`config.mk`:
```
export PLATFORM = asap7
export DESIGN_NAME = coherence_bus_ctrl_flat
export DESIGN_NICKNAME = d
export VERILOG_FILES = /design/src/rtl/coherence_bus_ctrl_if.sv /design/src/rtl/coherence_bus_ctrl.sv /design/src/flat_wrapper.sv
export SDC_FILE = /design/constraint.sdc
export NUM_CORES = 1
export LEC_CHECK = 0
export BUFFER_PORTS_ARGS = -buffer_cell BUFx2_ASAP7_75t_R
export CAP_MARGIN = 20
export CORE_ASPECT_RATIO = 1.25
export CORE_MARGIN = 2
export CORE_UTILIZATION = 37
export CORNER = TC
export DETAILED_ROUTE_END_ITERATION = 16
export PLACE_DENSITY = 0.8
export SYNTH_ARGS = -nofsm -noshare
export SYNTH_HDL_FRONTEND = slang
export SYNTH_SLANG_ARGS = --single-unit
export TNS_END_PERCENT = 5
```
`constraint.sdc`:
```
# times in ps, capacitances in fF
create_clock -name CLK -period 305 [get_ports CLK]
set_input_delay 61 -clock CLK [delete_from_list [all_inputs] [get_ports CLK]]
set_output_delay 61 -clock CLK [all_outputs]
set_load 5 [all_outputs]
```
`src/rtl/coherence_bus_ctrl_if.sv`:
```
// ---------------------------------------------------------------------------
// coherence_bus_ctrl_if
// Bundles the per-core cache handshakes, snoop signals and RAM port of the
// coherence bus controller. Per-core signals are flattened vectors indexed
// by core number (core k occupies bits [k*WORD_W +: WORD_W] of wide buses).
//
// Modports:
//   slave  - the bus controller (takes requests, drives waits/snoops/RAM)
//   master - the caches plus RAM model (drive requests, snoop replies, RAM)
// ---------------------------------------------------------------------------
interface coherence_bus_ctrl_if #(
  parameter int NUM_CORES = 2,
  parameter int WORD_W    = 32
);
  // Instruction fetch side
  logic [NUM_CORES-1:0]        iREN;
  logic [NUM_CORES*WORD_W-1:0] iaddr;
  logic [NUM_CORES-1:0]        iwait;
  logic [WORD_W-1:0]           iload;
  // Data side
  logic [NUM_CORES-1:0]        dREN;
  logic [NUM_CORES-1:0]        dWEN;
  logic [NUM_CORES*WORD_W-1:0] daddr;
  logic [NUM_CORES*WORD_W-1:0] dstore;
  logic [NUM_CORES-1:0]        dwait;
  logic [WORD_W-1:0]           dload;
  // Coherence (snoop) side
  logic [NUM_CORES-1:0]        ccwrite;
  logic [NUM_CORES-1:0]        cctrans;
  logic [NUM_CORES-1:0]        ccdirty;
  logic [NUM_CORES-1:0]        ccwait;
  logic [NUM_CORES-1:0]        ccinv;
  logic [WORD_W-1:0]           ccsnoopaddr;
  // Single-ported RAM
  logic                        ramREN;
  logic                        ramWEN;
  logic [WORD_W-1:0]           ramaddr;
  logic [WORD_W-1:0]           ramstore;
  logic [WORD_W-1:0]           ramload;
  logic                        ram_ready;

  modport slave (
    input  iREN, iaddr, dREN, dWEN, daddr, dstore, ccwrite, cctrans, ccdirty,
           ramload, ram_ready,
    output iwait, iload, dwait, dload, ccwait, ccinv, ccsnoopaddr,
           ramREN, ramWEN, ramaddr, ramstore
  );

  modport master (
    output iREN, iaddr, dREN, dWEN, daddr, dstore, ccwrite, cctrans, ccdirty,
           ramload, ram_ready,
    input  iwait, iload, dwait, dload, ccwait, ccinv, ccsnoopaddr,
           ramREN, ramWEN, ramaddr, ramstore
  );
endinterface

```
`src/rtl/coherence_bus_ctrl.sv`:
```
// ---------------------------------------------------------------------------
// coherence_bus_ctrl
// MSI snooping bus controller for NUM_CORES cores sharing one single-ported
// RAM. Arbitrates instruction fetches, dirty-block writebacks and coherent
// read misses (round-robin, data before instruction), moves two-word blocks,
// and forwards dirty blocks cache-to-cache while updating RAM in parallel.
//
// Ports:
//   CLK   - clock, rising edge
//   nRST  - asynchronous active-low reset
//   bus   - coherence_bus_ctrl_if.slave (cache, snoop and RAM signals)
//   snoop_cnt, c2c_cnt, inv_cnt - 32-bit event counters, present only when
//                                 COHERENCE_PERF_EN is defined
//
// Optional build macro: COHERENCE_PERF_EN (performance counters).
// ---------------------------------------------------------------------------
module coherence_bus_ctrl #(
  parameter int NUM_CORES = 2,
  parameter int WORD_W    = 32
) (
  input  logic                   CLK,
  input  logic                   nRST,
  coherence_bus_ctrl_if.slave    bus
`ifdef COHERENCE_PERF_EN
  ,
  output logic [31:0]            snoop_cnt,
  output logic [31:0]            c2c_cnt,
  output logic [31:0]            inv_cnt
`endif
);

  localparam int IDX_W = (NUM_CORES > 1) ? $clog2(NUM_CORES) : 1;

  localparam logic [3:0] IDLE   = 4'd0;
  localparam logic [3:0] IFETCH = 4'd1;
  localparam logic [3:0] WB1    = 4'd2;
  localparam logic [3:0] WB2    = 4'd3;
  localparam logic [3:0] SNOOP  = 4'd4;
  localparam logic [3:0] C2C1   = 4'd5;
  localparam logic [3:0] C2C2   = 4'd6;
  localparam logic [3:0] MLD1   = 4'd7;
  localparam logic [3:0] MLD2   = 4'd8;

  logic [3:0]           state_r, state_nxt_s;
  logic [IDX_W-1:0]     owner_r, owner_nxt_s;
  logic [IDX_W-1:0]     supplier_r, supplier_nxt_s;
  logic [IDX_W-1:0]     dptr_r, dptr_nxt_s;
  logic [IDX_W-1:0]     iptr_r, iptr_nxt_s;
  logic [IDX_W-1:0]     pick_s;

  logic [NUM_CORES-1:0] owner_mask_s, supplier_mask_s;
  logic [NUM_CORES-1:0] dreq_s, dirty_s;
  logic                 all_trans_s;

  logic [NUM_CORES-1:0] iwait_s, dwait_s, ccwait_s, ccinv_s;
  logic [WORD_W-1:0]    iload_s, dload_s, snoopaddr_s, ramaddr_s, ramstore_s;
  logic                 ram_ren_s, ram_wen_s;

  // First requester at or after ptr, wrapping modulo NUM_CORES.
  function automatic logic [IDX_W-1:0] rr_pick(input logic [NUM_CORES-1:0] req,
                                               input logic [IDX_W-1:0] ptr);
    logic [IDX_W-1:0] pick;
    logic             found;
    int               idx;
    pick  = '0;
    found = 1'b0;
    for (int i = 0; i < NUM_CORES; i++) begin
      idx = int'(ptr) + i;
      if (idx >= NUM_CORES) idx = idx - NUM_CORES;
      if (!found && req[idx]) begin
        pick  = IDX_W'(idx);
        found = 1'b1;
      end
    end
    return pick;
  endfunction

  // Lowest set index; the scan runs downward so the last hit wins.
  function automatic logic [IDX_W-1:0] lowest_set(input logic [NUM_CORES-1:0] v);
    logic [IDX_W-1:0] pick;
    pick = '0;
    for (int i = NUM_CORES - 1; i >= 0; i--) begin
      if (v[i]) pick = IDX_W'(i);
    end
    return pick;
  endfunction

  function automatic logic [IDX_W-1:0] next_ptr(input logic [IDX_W-1:0] k);
    return (int'(k) == NUM_CORES - 1) ? '0 : k + IDX_W'(1);
  endfunction

  function automatic logic [WORD_W-1:0] word_of(input logic [NUM_CORES*WORD_W-1:0] v,
                                                input logic [IDX_W-1:0] k);
    return v[int'(k)*WORD_W +: WORD_W];
  endfunction

  // One-hot masks of the current owner and supplier, plus snoop summaries.
  always_comb begin
    owner_mask_s              = '0;
    owner_mask_s[owner_r]     = 1'b1;
    supplier_mask_s           = '0;
    supplier_mask_s[supplier_r] = 1'b1;
    dreq_s      = bus.dREN | bus.dWEN;
    // The owner is never snooped, so it counts as already answered.
    all_trans_s = &(bus.cctrans | owner_mask_s);
    dirty_s     = bus.ccdirty & ~owner_mask_s;
  end

  // Next-state, grant and round-robin pointer logic.
  always_comb begin
    state_nxt_s    = state_r;
    owner_nxt_s    = owner_r;
    supplier_nxt_s = supplier_r;
    dptr_nxt_s     = dptr_r;
    iptr_nxt_s     = iptr_r;
    pick_s         = '0;
    case (state_r)
      IDLE: begin
        if (|dreq_s) begin
          pick_s      = rr_pick(dreq_s, dptr_r);
          owner_nxt_s = pick_s;
          dptr_nxt_s  = next_ptr(pick_s);
          // A writeback frees a dirty line, so it beats a read from the same core.
          state_nxt_s = bus.dWEN[pick_s] ? WB1 : SNOOP;
        end else if (|bus.iREN) begin
          pick_s      = rr_pick(bus.iREN, iptr_r);
          owner_nxt_s = pick_s;
          iptr_nxt_s  = next_ptr(pick_s);
          state_nxt_s = IFETCH;
        end else begin
          state_nxt_s = IDLE;
        end
      end
      IFETCH: state_nxt_s = bus.ram_ready ? IDLE : IFETCH;
      WB1:    state_nxt_s = bus.ram_ready ? WB2  : WB1;
      WB2:    state_nxt_s = bus.ram_ready ? IDLE : WB2;
      SNOOP: begin
        if (all_trans_s) begin
          if (|dirty_s) begin
            supplier_nxt_s = lowest_set(dirty_s);
            state_nxt_s    = C2C1;
          end else begin
            state_nxt_s    = MLD1;
          end
        end else begin
          state_nxt_s = SNOOP;
        end
      end
      C2C1:   state_nxt_s = bus.ram_ready ? C2C2 : C2C1;
      C2C2:   state_nxt_s = bus.ram_ready ? IDLE : C2C2;
      MLD1:   state_nxt_s = bus.ram_ready ? MLD2 : MLD1;
      MLD2:   state_nxt_s = bus.ram_ready ? IDLE : MLD2;
      default: state_nxt_s = IDLE;
    endcase
  end

  // State, owner, supplier and pointer registers.
  always_ff @(posedge CLK or negedge nRST) begin
    if (!nRST) begin
      state_r    <= IDLE;
      owner_r    <= '0;
      supplier_r <= '0;
      dptr_r     <= '0;
      iptr_r     <= '0;
    end else begin
      state_r    <= state_nxt_s;
      owner_r    <= owner_nxt_s;
      supplier_r <= supplier_nxt_s;
      dptr_r     <= dptr_nxt_s;
      iptr_r     <= iptr_nxt_s;
    end
  end

  // Bus outputs as a function of state, registered owner/supplier and inputs.
  always_comb begin
    iwait_s     = '1;
    dwait_s     = '1;
    iload_s     = '0;
    dload_s     = '0;
    ccwait_s    = '0;
    ccinv_s     = '0;
    snoopaddr_s = '0;
    ram_ren_s   = 1'b0;
    ram_wen_s   = 1'b0;
    ramaddr_s   = '0;
    ramstore_s  = '0;
    case (state_r)
      IFETCH: begin
        ram_ren_s = 1'b1;
        ramaddr_s = word_of(bus.iaddr, owner_r);
        iload_s   = bus.ramload;
        iwait_s   = bus.ram_ready ? ~owner_mask_s : '1;
      end
      WB1, WB2: begin
        ram_wen_s  = 1'b1;
        ramaddr_s  = word_of(bus.daddr, owner_r);
        ramstore_s = word_of(bus.dstore, owner_r);
        dwait_s    = bus.ram_ready ? ~owner_mask_s : '1;
      end
      SNOOP: begin
        ccwait_s    = ~owner_mask_s;
        ccinv_s     = bus.ccwrite[owner_r] ? ~owner_mask_s : '0;
        snoopaddr_s = word_of(bus.daddr, owner_r);
      end
      C2C1, C2C2: begin
        // Supplier's word goes to the requester and to RAM in the same cycle.
        ccwait_s   = supplier_mask_s;
        dload_s    = word_of(bus.dstore, supplier_r);
        ram_wen_s  = 1'b1;
        ramaddr_s  = word_of(bus.daddr, supplier_r);
        ramstore_s = word_of(bus.dstore, supplier_r);
        dwait_s    = bus.ram_ready ? ~(owner_mask_s | supplier_mask_s) : '1;
      end
      MLD1, MLD2: begin
        ram_ren_s = 1'b1;
        ramaddr_s = word_of(bus.daddr, owner_r);
        dload_s   = bus.ramload;
        dwait_s   = bus.ram_ready ? ~owner_mask_s : '1;
      end
      default: begin
        iwait_s = '1;
      end
    endcase
  end

  assign bus.iwait       = iwait_s;
  assign bus.dwait       = dwait_s;
  assign bus.iload       = iload_s;
  assign bus.dload       = dload_s;
  assign bus.ccwait      = ccwait_s;
  assign bus.ccinv       = ccinv_s;
  assign bus.ccsnoopaddr = snoopaddr_s;
  assign bus.ramREN      = ram_ren_s;
  assign bus.ramWEN      = ram_wen_s;
  assign bus.ramaddr     = ramaddr_s;
  assign bus.ramstore    = ramstore_s;

`ifdef COHERENCE_PERF_EN
  // Event counters: snoop completions, cache-to-cache blocks, invalidating snoops.
  always_ff @(posedge CLK or negedge nRST) begin
    if (!nRST) begin
      snoop_cnt <= 32'd0;
      c2c_cnt   <= 32'd0;
      inv_cnt   <= 32'd0;
    end else begin
      if (state_r == SNOOP && all_trans_s) begin
        snoop_cnt <= snoop_cnt + 32'd1;
        if (|ccinv_s) inv_cnt <= inv_cnt + 32'd1;
        else          inv_cnt <= inv_cnt;
      end else begin
        snoop_cnt <= snoop_cnt;
        inv_cnt   <= inv_cnt;
      end
      if (state_r == C2C2 && bus.ram_ready) c2c_cnt <= c2c_cnt + 32'd1;
      else                                  c2c_cnt <= c2c_cnt;
    end
  end
`endif

endmodule

```
`src/flat_wrapper.sv`:
```
// flat-port wrapper written by rule: the top's interface ports become plain ports
module coherence_bus_ctrl_flat 
#(
  parameter int NUM_CORES = 2,
  parameter int WORD_W    = 32
)
  (CLK, nRST, bus_iREN, bus_iaddr, bus_dREN, bus_dWEN, bus_daddr, bus_dstore, bus_ccwrite, bus_cctrans, bus_ccdirty, bus_ramload, bus_ram_ready, bus_iwait, bus_iload, bus_dwait, bus_dload, bus_ccwait, bus_ccinv, bus_ccsnoopaddr, bus_ramREN, bus_ramWEN, bus_ramaddr, bus_ramstore);
  coherence_bus_ctrl_if #(.NUM_CORES(NUM_CORES), .WORD_W(WORD_W)) bus_i ();
  input  logic CLK;
  input  logic nRST;
  input wire logic [$bits(bus_i.iREN)-1:0] bus_iREN;
  input wire logic [$bits(bus_i.iaddr)-1:0] bus_iaddr;
  input wire logic [$bits(bus_i.dREN)-1:0] bus_dREN;
  input wire logic [$bits(bus_i.dWEN)-1:0] bus_dWEN;
  input wire logic [$bits(bus_i.daddr)-1:0] bus_daddr;
  input wire logic [$bits(bus_i.dstore)-1:0] bus_dstore;
  input wire logic [$bits(bus_i.ccwrite)-1:0] bus_ccwrite;
  input wire logic [$bits(bus_i.cctrans)-1:0] bus_cctrans;
  input wire logic [$bits(bus_i.ccdirty)-1:0] bus_ccdirty;
  input wire logic [$bits(bus_i.ramload)-1:0] bus_ramload;
  input wire logic [$bits(bus_i.ram_ready)-1:0] bus_ram_ready;
  output wire logic [$bits(bus_i.iwait)-1:0] bus_iwait;
  output wire logic [$bits(bus_i.iload)-1:0] bus_iload;
  output wire logic [$bits(bus_i.dwait)-1:0] bus_dwait;
  output wire logic [$bits(bus_i.dload)-1:0] bus_dload;
  output wire logic [$bits(bus_i.ccwait)-1:0] bus_ccwait;
  output wire logic [$bits(bus_i.ccinv)-1:0] bus_ccinv;
  output wire logic [$bits(bus_i.ccsnoopaddr)-1:0] bus_ccsnoopaddr;
  output wire logic [$bits(bus_i.ramREN)-1:0] bus_ramREN;
  output wire logic [$bits(bus_i.ramWEN)-1:0] bus_ramWEN;
  output wire logic [$bits(bus_i.ramaddr)-1:0] bus_ramaddr;
  output wire logic [$bits(bus_i.ramstore)-1:0] bus_ramstore;
  assign bus_i.iREN = bus_iREN;
  assign bus_i.iaddr = bus_iaddr;
  assign bus_i.dREN = bus_dREN;
  assign bus_i.dWEN = bus_dWEN;
  assign bus_i.daddr = bus_daddr;
  assign bus_i.dstore = bus_dstore;
  assign bus_i.ccwrite = bus_ccwrite;
  assign bus_i.cctrans = bus_cctrans;
  assign bus_i.ccdirty = bus_ccdirty;
  assign bus_i.ramload = bus_ramload;
  assign bus_i.ram_ready = bus_ram_ready;
  assign bus_iwait = bus_i.iwait;
  assign bus_iload = bus_i.iload;
  assign bus_dwait = bus_i.dwait;
  assign bus_dload = bus_i.dload;
  assign bus_ccwait = bus_i.ccwait;
  assign bus_ccinv = bus_i.ccinv;
  assign bus_ccsnoopaddr = bus_i.ccsnoopaddr;
  assign bus_ramREN = bus_i.ramREN;
  assign bus_ramWEN = bus_i.ramWEN;
  assign bus_ramaddr = bus_i.ramaddr;
  assign bus_ramstore = bus_i.ramstore;
  coherence_bus_ctrl #(.NUM_CORES(NUM_CORES), .WORD_W(WORD_W)) u_core (.CLK(CLK), .nRST(nRST), .bus(bus_i));
endmodule
```
=== Yosys cells after proc, flatten, opt, wreduce, memory -nomap -nowiden ===
Cells that the tools add are included.

* Logic and storage cells: 151
* Bits in registers: 8
* Input bits: 239
* Output and inout bits: 170

* Bitwise operators: 7
* Reductions and logical operators: 22
* $add $sub $neg: 8
* Order comparisons: 13
* Multiplexer cells: 83
* Equality and inequality tests: 8
* Shift-type cells: 5

{| class="wikitable"
|+ Operators with widths
! operator !! number
|-
| $mux W32 || 16
|-
| $shiftx A64 B7 Y32 || 5
|-
| $lt A32 B3 Y1 const B || 4
|-
| $pmux W32 S2 || 2
|-
| $pmux W32 S3 || 1
|-
| $ge A32 B3 Y1 const B || 2
|-
| $sub A32 B3 Y32 const B || 2
|-
| $mux W1 || 45
|-
| $pmux W4 S9 || 1
|-
| $mux W2 || 9
|-
| $eq A4 B3 Y1 const B || 4
|-
| $mux W4 || 3
|-
| $reduce_or A2 Y1 || 6
|-
| $eq A4 B2 Y1 const B || 2
|-
| $pmux W2 S2 || 2
|-
| $reduce_or A4 Y1 || 2
|-
| $lt A1 B2 Y1 const B || 3
|-
| $mux W3 || 2
|-
| $or A2 B2 Y2 || 3
|-
| $reduce_and A2 Y1 || 3
|-
| $sub A1 B2 Y3 const B || 2
|-
| $add A1 B1 Y2 const B || 2
|-
| $eq A4 B1 Y1 const B || 1
|-
| $eq A4 B4 Y1 const B || 1
|-
| 14 further kinds || 23
|}

=== Logic depth before layout (Yosys ltp) ===
Gate-level depths: netlist of run 1.

* Word-level depth: 20
* Depth in mapped cells: 6

=== Least setup slack after synthesis of run 1 ===
OpenSTA, ideal clock, no wires.

* Kind: flip-flop to output port
* Start: reg u_core.state_r[1]
* End: out bus_ramaddr[11]
* Setup slack: -7.4 ps
* Stages on the path, launching flop included: 6
* Data arrival time: 251.4 ps
* Buffers on the path: 1
* Cells stage by stage: DFFASRHQNx1 > INVx2 > OA211x2 > OR2x6 > BUFx6f > AO222x2

* Cells in the longest elaborated chain, start to end: 3
* Elaborated cells on any way between the ends: 10

{| class="wikitable"
|+ Ends and longest elaborated chain
! item !! RTL line !! text
|-
| from (decl) || coherence_bus_ctrl.sv:44 || <nowiki>logic [3:0] state_r, state_nxt_s;</nowiki>
|-
| from (signal assigned) || coherence_bus_ctrl.sv:166 || <nowiki>state_r <= state_nxt_s;</nowiki>
|-
| $eq A4 B2 Y1 (tied with other cells) || coherence_bus_ctrl.sv:187 || <nowiki>case (state_r)</nowiki>
|-
| $reduce_or A4 Y1 (no source line) / $reduce_or A2 Y1 (equally long branches) || n/a ||
|-
| $pmux W32 S3 * || coherence_bus_ctrl.sv:187 ||
|-
| to (decl) || flat_wrapper.sv:31 || <nowiki>output wire logic [$bits(bus_i.ramaddr)-1:0] bus_ramaddr;</nowiki>
|}

Mark *: on every way between the ends. The rest lies on a longest branch, timed or not.

=== Final worst setup path of run 1 ===
* Start: reg u_core.state_r[1]
* End: out bus_ramstore[23]

* Cells in the longest elaborated chain, start to end: 3
* Elaborated cells on any way between the ends: 7

{| class="wikitable"
|+ Ends and longest elaborated chain
! item !! RTL line !! text
|-
| $eq A4 B3 Y1 / $eq A4 B2 Y1 (equally long branches) || coherence_bus_ctrl.sv:187 ||
|-
| $reduce_or A2 Y1 || coherence_bus_ctrl.sv:187 ||
|-
| $pmux W32 S2 * || coherence_bus_ctrl.sv:187 ||
|-
| to (decl) || flat_wrapper.sv:32 || <nowiki>output wire logic [$bits(bus_i.ramstore)-1:0] bus_ramstore;</nowiki>
|}

Marks and branches as above.

==> impl_metrics.env, run 1 <==
export IMPL_status="finished with violations"
export IMPL_violations="negative setup slack"
export IMPL_io_pins=409
export IMPL_layout_drive_gt1_share_pct=79.3
export IMPL_fmax_mhz=2760
export IMPL_syn_avg_cell_area_sq_um=0.104
export IMPL_ys_warnings_count=1
export IMPL_grt_pass1_vias=7282
export IMPL_core_sq_um=153
export IMPL_ir_drop_mv=12.2
export IMPL_overflow=0
export IMPL_required_ps=244
export IMPL_arrival_ps=301
export IMPL_grtUsageTotal_pct=13.4
export IMPL_drt_pass1_iter_count=4
export IMPL_setup_worst_path_start="u_core.state_r[1]"
export IMPL_fin_skew_ps=1.51
export IMPL_r2r_start="u_core.state_r[1]"
export IMPL_die_w_microns=15.2
export IMPL_synth_area_leaders="AND2x2 28%, AO21x1 19%, AO22x2 15%"
export IMPL_cap_violations=0
export IMPL_clk_path_buf_depth=2
export IMPL_num_antenna_cells=0
export IMPL_rsz0062_at_grt="true"
export IMPL_post_drt_wl_per_cell_microns=3.22
export IMPL_nNetsFinal=1216
export IMPL_hold_violations=0
export IMPL_insertion_delay_ps=46
export IMPL_finalMaxSlewViolations=0
export IMPL_drt_iter0_drc=253
export IMPL_synth_top_area_share_pct=27.7
export IMPL_hold_class="in -> async"
export IMPL_yosys_register_bits=8
export IMPL_cts_made_buffers=3
export IMPL_seq_area_frac_synth_pct=5.22
export IMPL_grt_pass1_wl_mm=4.55
export IMPL_clk_pin_slew_ps=13
export IMPL_die_h_microns=18.0
export IMPL_num_rows=51
export IMPL_yosysUniqueCellTypes=31
export IMPL_grt_max_degree=45
export IMPL_p_leak_uw=0.129
export IMPL_cts_root_buf="BUFx4"
export IMPL_cp_max_fo=7
export IMPL_tightest_slew_ps=75.5
export IMPL_dp_hpwl_mm=2.63
export IMPL_postSynthCellCount=558
export IMPL_cts_tree="done"
export IMPL_hold_buffers=0
export IMPL_vias=8173
export IMPL_initial_utilization_pct=37.9
export IMPL_place_congestion=0.587
export IMPL_fin_crit_sh_pct=119
export IMPL_finalCriticalPeriod_ps=362
export IMPL_syn_area_sq_um=58.1
export IMPL_setup_viol=170
export IMPL_h_tree_depth=1
export IMPL_io_buffers=408
export IMPL_area_delta_synth_final_pct=79.4
export IMPL_fin_ws_ps=-56.9
export IMPL_worstSetupStartpointType="register"
export IMPL_tns_ps=-7695
export IMPL_route_detailed_drc=0
export IMPL_power_density_nw_per_um2=22900
export IMPL_dieArea_sq_um=274
export IMPL_yosysTopAreaCell="AND2x2"
export IMPL_path_class="reg -> out"
export IMPL_cp_end_kind="output pin"
export IMPL_slew_headroom_pct=76.4
export IMPL_pre_cts_slack_ps=-11.6
export IMPL_wirelength_mm=3.47
export IMPL_drt_antenna_violating_nets=0
export IMPL_avgViaCountPerCell=7.59
export IMPL_clock_sinks=8
[routing by layer]
metal	share of wire, %	wire [microns]	track usage, %	vias to the layer above
M7	0	0	0	-
M6	0	0	0	0
M5	11	381	8.06	0
M4	17	575	8.29	264
M3	44	1520	25.8	943
M2	29	996	23.9	4078
M1	-	-	-	2888
[where the power goes]
group / leakage [uW] / switching, uW / total, uW / internal [uW]
sequential: 0.00140 / 11.6 / 58.2 / 46.6
clock: 0.000358 / 10.6 / 28.2 / 17.6
combinational: 0.127 / 1130 / 2300 / 1170
total: 0.129 / 1150 / 2380 / 1230
[stage by stage]
step | hold WS, ps | utilization, % | cells | instance area [sq um] | total power (uW)
after floorplan | 39.8 | - | 565 | 58.4 | 1400
after global placement | 61.9 | 59.3 | 1055 | 90.9 | 1890
after detailed placement | 61.6 | 59.3 | 1055 | 90.9 | 1890
after CTS | 12.0 | 65.2 | 1068 | 99.9 | 2270
after global routing | 12.5 | 68.0 | 1077 | 104 | 2450
final | 12.4 | 68.0 | 1077 | 104 | 2380
[registers in the layout, summed over array words and instances, names as in the netlist]
register           cells
u_core.state_r         4
u_core.iptr_r          1
u_core.supplier_r      1
u_core.owner_r         1
u_core.dptr_r          1
[synthesized netlist by cell type, drive strengths merged]
cell / instances
OR4: 2
NAND2: 6
OA21: 5
AO222: 19
AND2: 184
OR2: 3
XOR2: 1
AOI211: 1
AO22: 77
INV: 15
OR5: 3
BUF: 60
AND4: 9
NOR2: 4
DFFASRHQN: 8
AO21: 125
OAI22: 1
OR3: 6
TIEHI: 1
AND3: 6
AO221: 16
OA211: 3
AOI21: 3
[path summary, 6_finish.rpt]
kind	endpoint	slack, ps	depth (start not counted)
max	bus_ramstore[23]	-57	6
min	u_core.state_r[2]	12	1
max reg2reg	u_core.supplier_r	23	7
min reg2reg	u_core.iptr_r	77	2
max in group asynchronous	u_core.state_r[1]	282	1
min in group CLK	u_core.state_r[2]	50	3
[what timing repair did]
| item | 4_1_cts | 5_1_grt |
|---|---|---|
| cloned | 4 | 4 |
| pin swaps | 46 | 50 |
| gates resized for setup | 332 | 126 |
| setup buffers | 6 | 5 |
| endpoints found under the setup margin | 170 | 170 |
[cell type report]
cell class / count / area (sq um)
Clock buffer: 3 / 0.306
Fill cell: 694 / 48.9
Inverter: 15 / 0.773
Multi-Input combinational cell: 475 / 50.0
Sequential cell: 8 / 3.03
Tap cell: 102 / 2.97
Tie cell: 8 / 0.350
Timing Repair Buffer: 466 / 46.8
[cells in the final DEF, fill, tap and decap left out, types with 7 or more instances in the layout]
cell type and instances:
BUFx2 242, AND2x2 180, BUFx6f 127, AO21x1 122, AO22x2 64, BUFx3 50
BUFx4f 39, AO222x2 19, AO22x1 13, INVx1 9, AO221x2 9, DFFASRHQNx1 8
TIEHIx1 8, AO221x1 7
[critical path: stages, from the launching register on]
cell and delay (ps):
DFFASRHQNx1 70, XOR2x1 35, AND4x2 42, AO21x2 33, BUFx6f 27, AO22x2 24, BUFx6f 19
[logic make-up (layout without fill, tap and decap cells)]
group / after synthesis / in the layout / synth area share [%]
buffers and inverters: 75 / 484 / 9.83
XOR/XNOR: 1 / 1 / 0.301
AO/OA/AOI/OAI: 250 / 250 / 50.4
AND/OR/NAND/NOR: 223 / 224 / 34.2
flip-flops: 8 / 8 / 5.22
other: 1 / 8 / 0.0753
Note: power is estimated with default switching activity, not from simulation.
==> run 2: changes to the inputs <==
--- a/config.mk
+++ b/config.mk
@@ -12,7 +12,7 @@
 export CORE_UTILIZATION = 37
 export CORNER = TC
 export DETAILED_ROUTE_END_ITERATION = 16
-export PLACE_DENSITY = 0.8
+export PLACE_DENSITY = 0.86
 export SYNTH_ARGS = -nofsm -noshare
 export SYNTH_HDL_FRONTEND = slang
 export SYNTH_SLANG_ARGS = --single-unit
==> impl_metrics.env, run 2 (synthesis results as in run 1) <==
export IMPL_h_tree_depth=1
export IMPL_r2r_start="u_core.state_r[0]"
export IMPL_hold_class="in -> async"
export IMPL_cp_end_kind="output pin"
export IMPL_overflow=0
export IMPL_die_w_microns=15.2
export IMPL_layout_drive_gt1_share_pct=79.0
export IMPL_grtUsageTotal_pct=13.8
export IMPL_num_rows=51
export IMPL_finalNonFillerCells=1078
export IMPL_arrival_ps=302
export IMPL_dp_hpwl_mm=2.64
export IMPL_final_area_sq_um=105
export IMPL_die_h_microns=18.0
export IMPL_p_switching_uw=1170
export IMPL_hold_violations=0
export IMPL_io_pins=409
export IMPL_avgViaCountPerCell=7.69
export IMPL_core_sq_um=153
export IMPL_cap_violations=0
export IMPL_clk_path_buf_depth=2
export IMPL_nNetsFinal=1217
export IMPL_grt_max_degree=54
export IMPL_cts_made_buffers=3
export IMPL_mostFrequentLayoutCells="240 x BUFx2, 180 x AND2x2, 141 x BUFx6f, 122 x AO21x1, 63 x AO22x2"
export IMPL_violations="negative setup slack"
export IMPL_status="finished with violations"
export IMPL_post_route_util_pct=68.7
export IMPL_insertion_delay_ps=46
export IMPL_area_delta_synth_final_pct=81.0
export IMPL_clk_pin_slew_ps=13
export IMPL_reg2regPathDepth=7
export IMPL_clock_sinks=8
export IMPL_place_congestion=0.574
export IMPL_power_density_nw_per_um2=23000
export IMPL_grt_pass1_vias=7494
export IMPL_fin_skew_ps=1.26
export IMPL_fin_ws_ps=-57.7
export IMPL_largest_register_ffs=4
export IMPL_setup_viol=170
export IMPL_layout_commonest_cell="BUFx2"
export IMPL_internal_power_uw=1250
export IMPL_place_inst=1057
export IMPL_hold_buffers=0
export IMPL_path_cells="BUFx6f -> AND4x2 -> AO21x2 -> BUFx6f -> AO22x1 -> BUFx3"
export IMPL_route_detailed_drc=0
export IMPL_place_area_sq_um=91.2
export IMPL_p_leak_uw=0.132
export IMPL_multiInputGateArea_sq_um=50.2
export IMPL_path_class="reg -> out"
export IMPL_grt_pass1_wl_mm=4.70
export IMPL_regMostFlops="u_core.state_r"
export IMPL_num_antenna_cells=0
export IMPL_required_ps=244
export IMPL_vias=8287
export IMPL_post_drt_wl_per_cell_microns=3.33
export IMPL_tns_ps=-7695
export IMPL_combPwrFrac_pct=96.3
export IMPL_rsz0062_at_grt="true"
export IMPL_wirelength_mm=3.59
export IMPL_io_buffers=408
export IMPL_drt_iter0_drc=285
export IMPL_finalMaxSlewViolations=0
export IMPL_worstSetupStartpointType="register"
export IMPL_dieArea_sq_um=274
export IMPL_fmax_mhz=2760
export IMPL_path_common_cell="BUFx6f"
export IMPL_finalCriticalPeriod_ps=363
export IMPL_cts_root_buf="BUFx4"
export IMPL_fin_crit_sh_pct=119
export IMPL_ir_drop_mv=13.5
export IMPL_p_seq_share_pct=2.5
export IMPL_cts_tree="done"
export IMPL_slew_headroom_pct=79.1
export IMPL_drt_antenna_violating_nets=0
export IMPL_initial_utilization_pct=37.9
export IMPL_setup_worst_path_start="u_core.state_r[0]"
export IMPL_max_stage_delay_ps=68
export IMPL_tightest_slew_ps=67.0
export IMPL_drt_pass1_iter_count=4
export IMPL_critPathSlowestCell="DFFASRHQNx1"
export IMPL_cp_max_fo=20
export IMPL_seq_area_sq_um=3.03
export IMPL_swShare_pct=48.3
export IMPL_fillers=694
export IMPL_reg2reg_slack_ps=28
export IMPL_clockPowerShare_pct=1.2
-- run 2: cell count changes in the layout (fill, tap and decap cells not counted), sizes merged --
cell,previous run,this run
BUF,469,468
OR2,4,6
-- run 2: per-stage QoR --
step           setup WS, ps  hold WS [ps]  total power (uW)
6_report              -57.7          11.7              2420
5_1_grt               -64.7          13.6              2480
4_1_cts               -54.9          13.2              2300
3_5_place_dp          -15.2          62.2              1900
3_3_place_gp          -12.4          61.0              1890
2_1_floorplan         -7.44          39.8              1400
-- run 2: final cells by class --
| type | count | area share, % |
|---|---|---|
| inverter | 15 | 0.707 |
| sequential | 8 | 2.88 |
| timing repair buffer | 465 | 45.2 |
| tap | 102 | 2.83 |
| clock buffer | 3 | 0.291 |
| tie | 8 | 0.333 |
| multi-input combinational | 477 | 47.7 |
-- run 2: worst paths after layout --
path	end
worst max-delay path	bus_dload[0]
worst min-delay path	u_core.dptr_r
worst max register to register	u_core.state_r[0]
worst min register to register	u_core.iptr_r
max in group asynchronous	u_core.owner_r
min in group CLK	u_core.state_r[2]
-- run 2: timing repair --
action                                  CTS  global route
cloned                                    4             3
pin swaps                                73            46
setup buffers                            10             1
endpoints found under the setup margin  170           170
gates resized for setup                 379            92
-- run 2: metal layers --
layer  GRT usage, %  routed length [microns]
M6                0                        0
M5             8.07                      407
M7                0                        0
M4             8.06                      597
M3             27.2                     1580
M2             24.7                     1010
-- run 2: critical path, delay by kind of cell (launching register included) --
| family | cells | cell delay (ps) |
|---|---|---|
| AO/OA/AOI/OAI | 2 | 59 |
| buffers and inverters | 3 | 75 |
| flip-flops | 1 | 68 |
| AND/OR/NAND/NOR | 1 | 46 |
-- run 2: power groups by stage --
stage	logic (uW)	clock network (uW)	registers, uW
3_5_place_dp	1840	0	63.4
3_3_place_gp	1830	0	62.5
5_1_grt	2380	29.3	61.2
6_report	2330	28.1	60.2
4_1_cts	2210	27.8	59.8
2_1_floorplan	1350	0	56.2
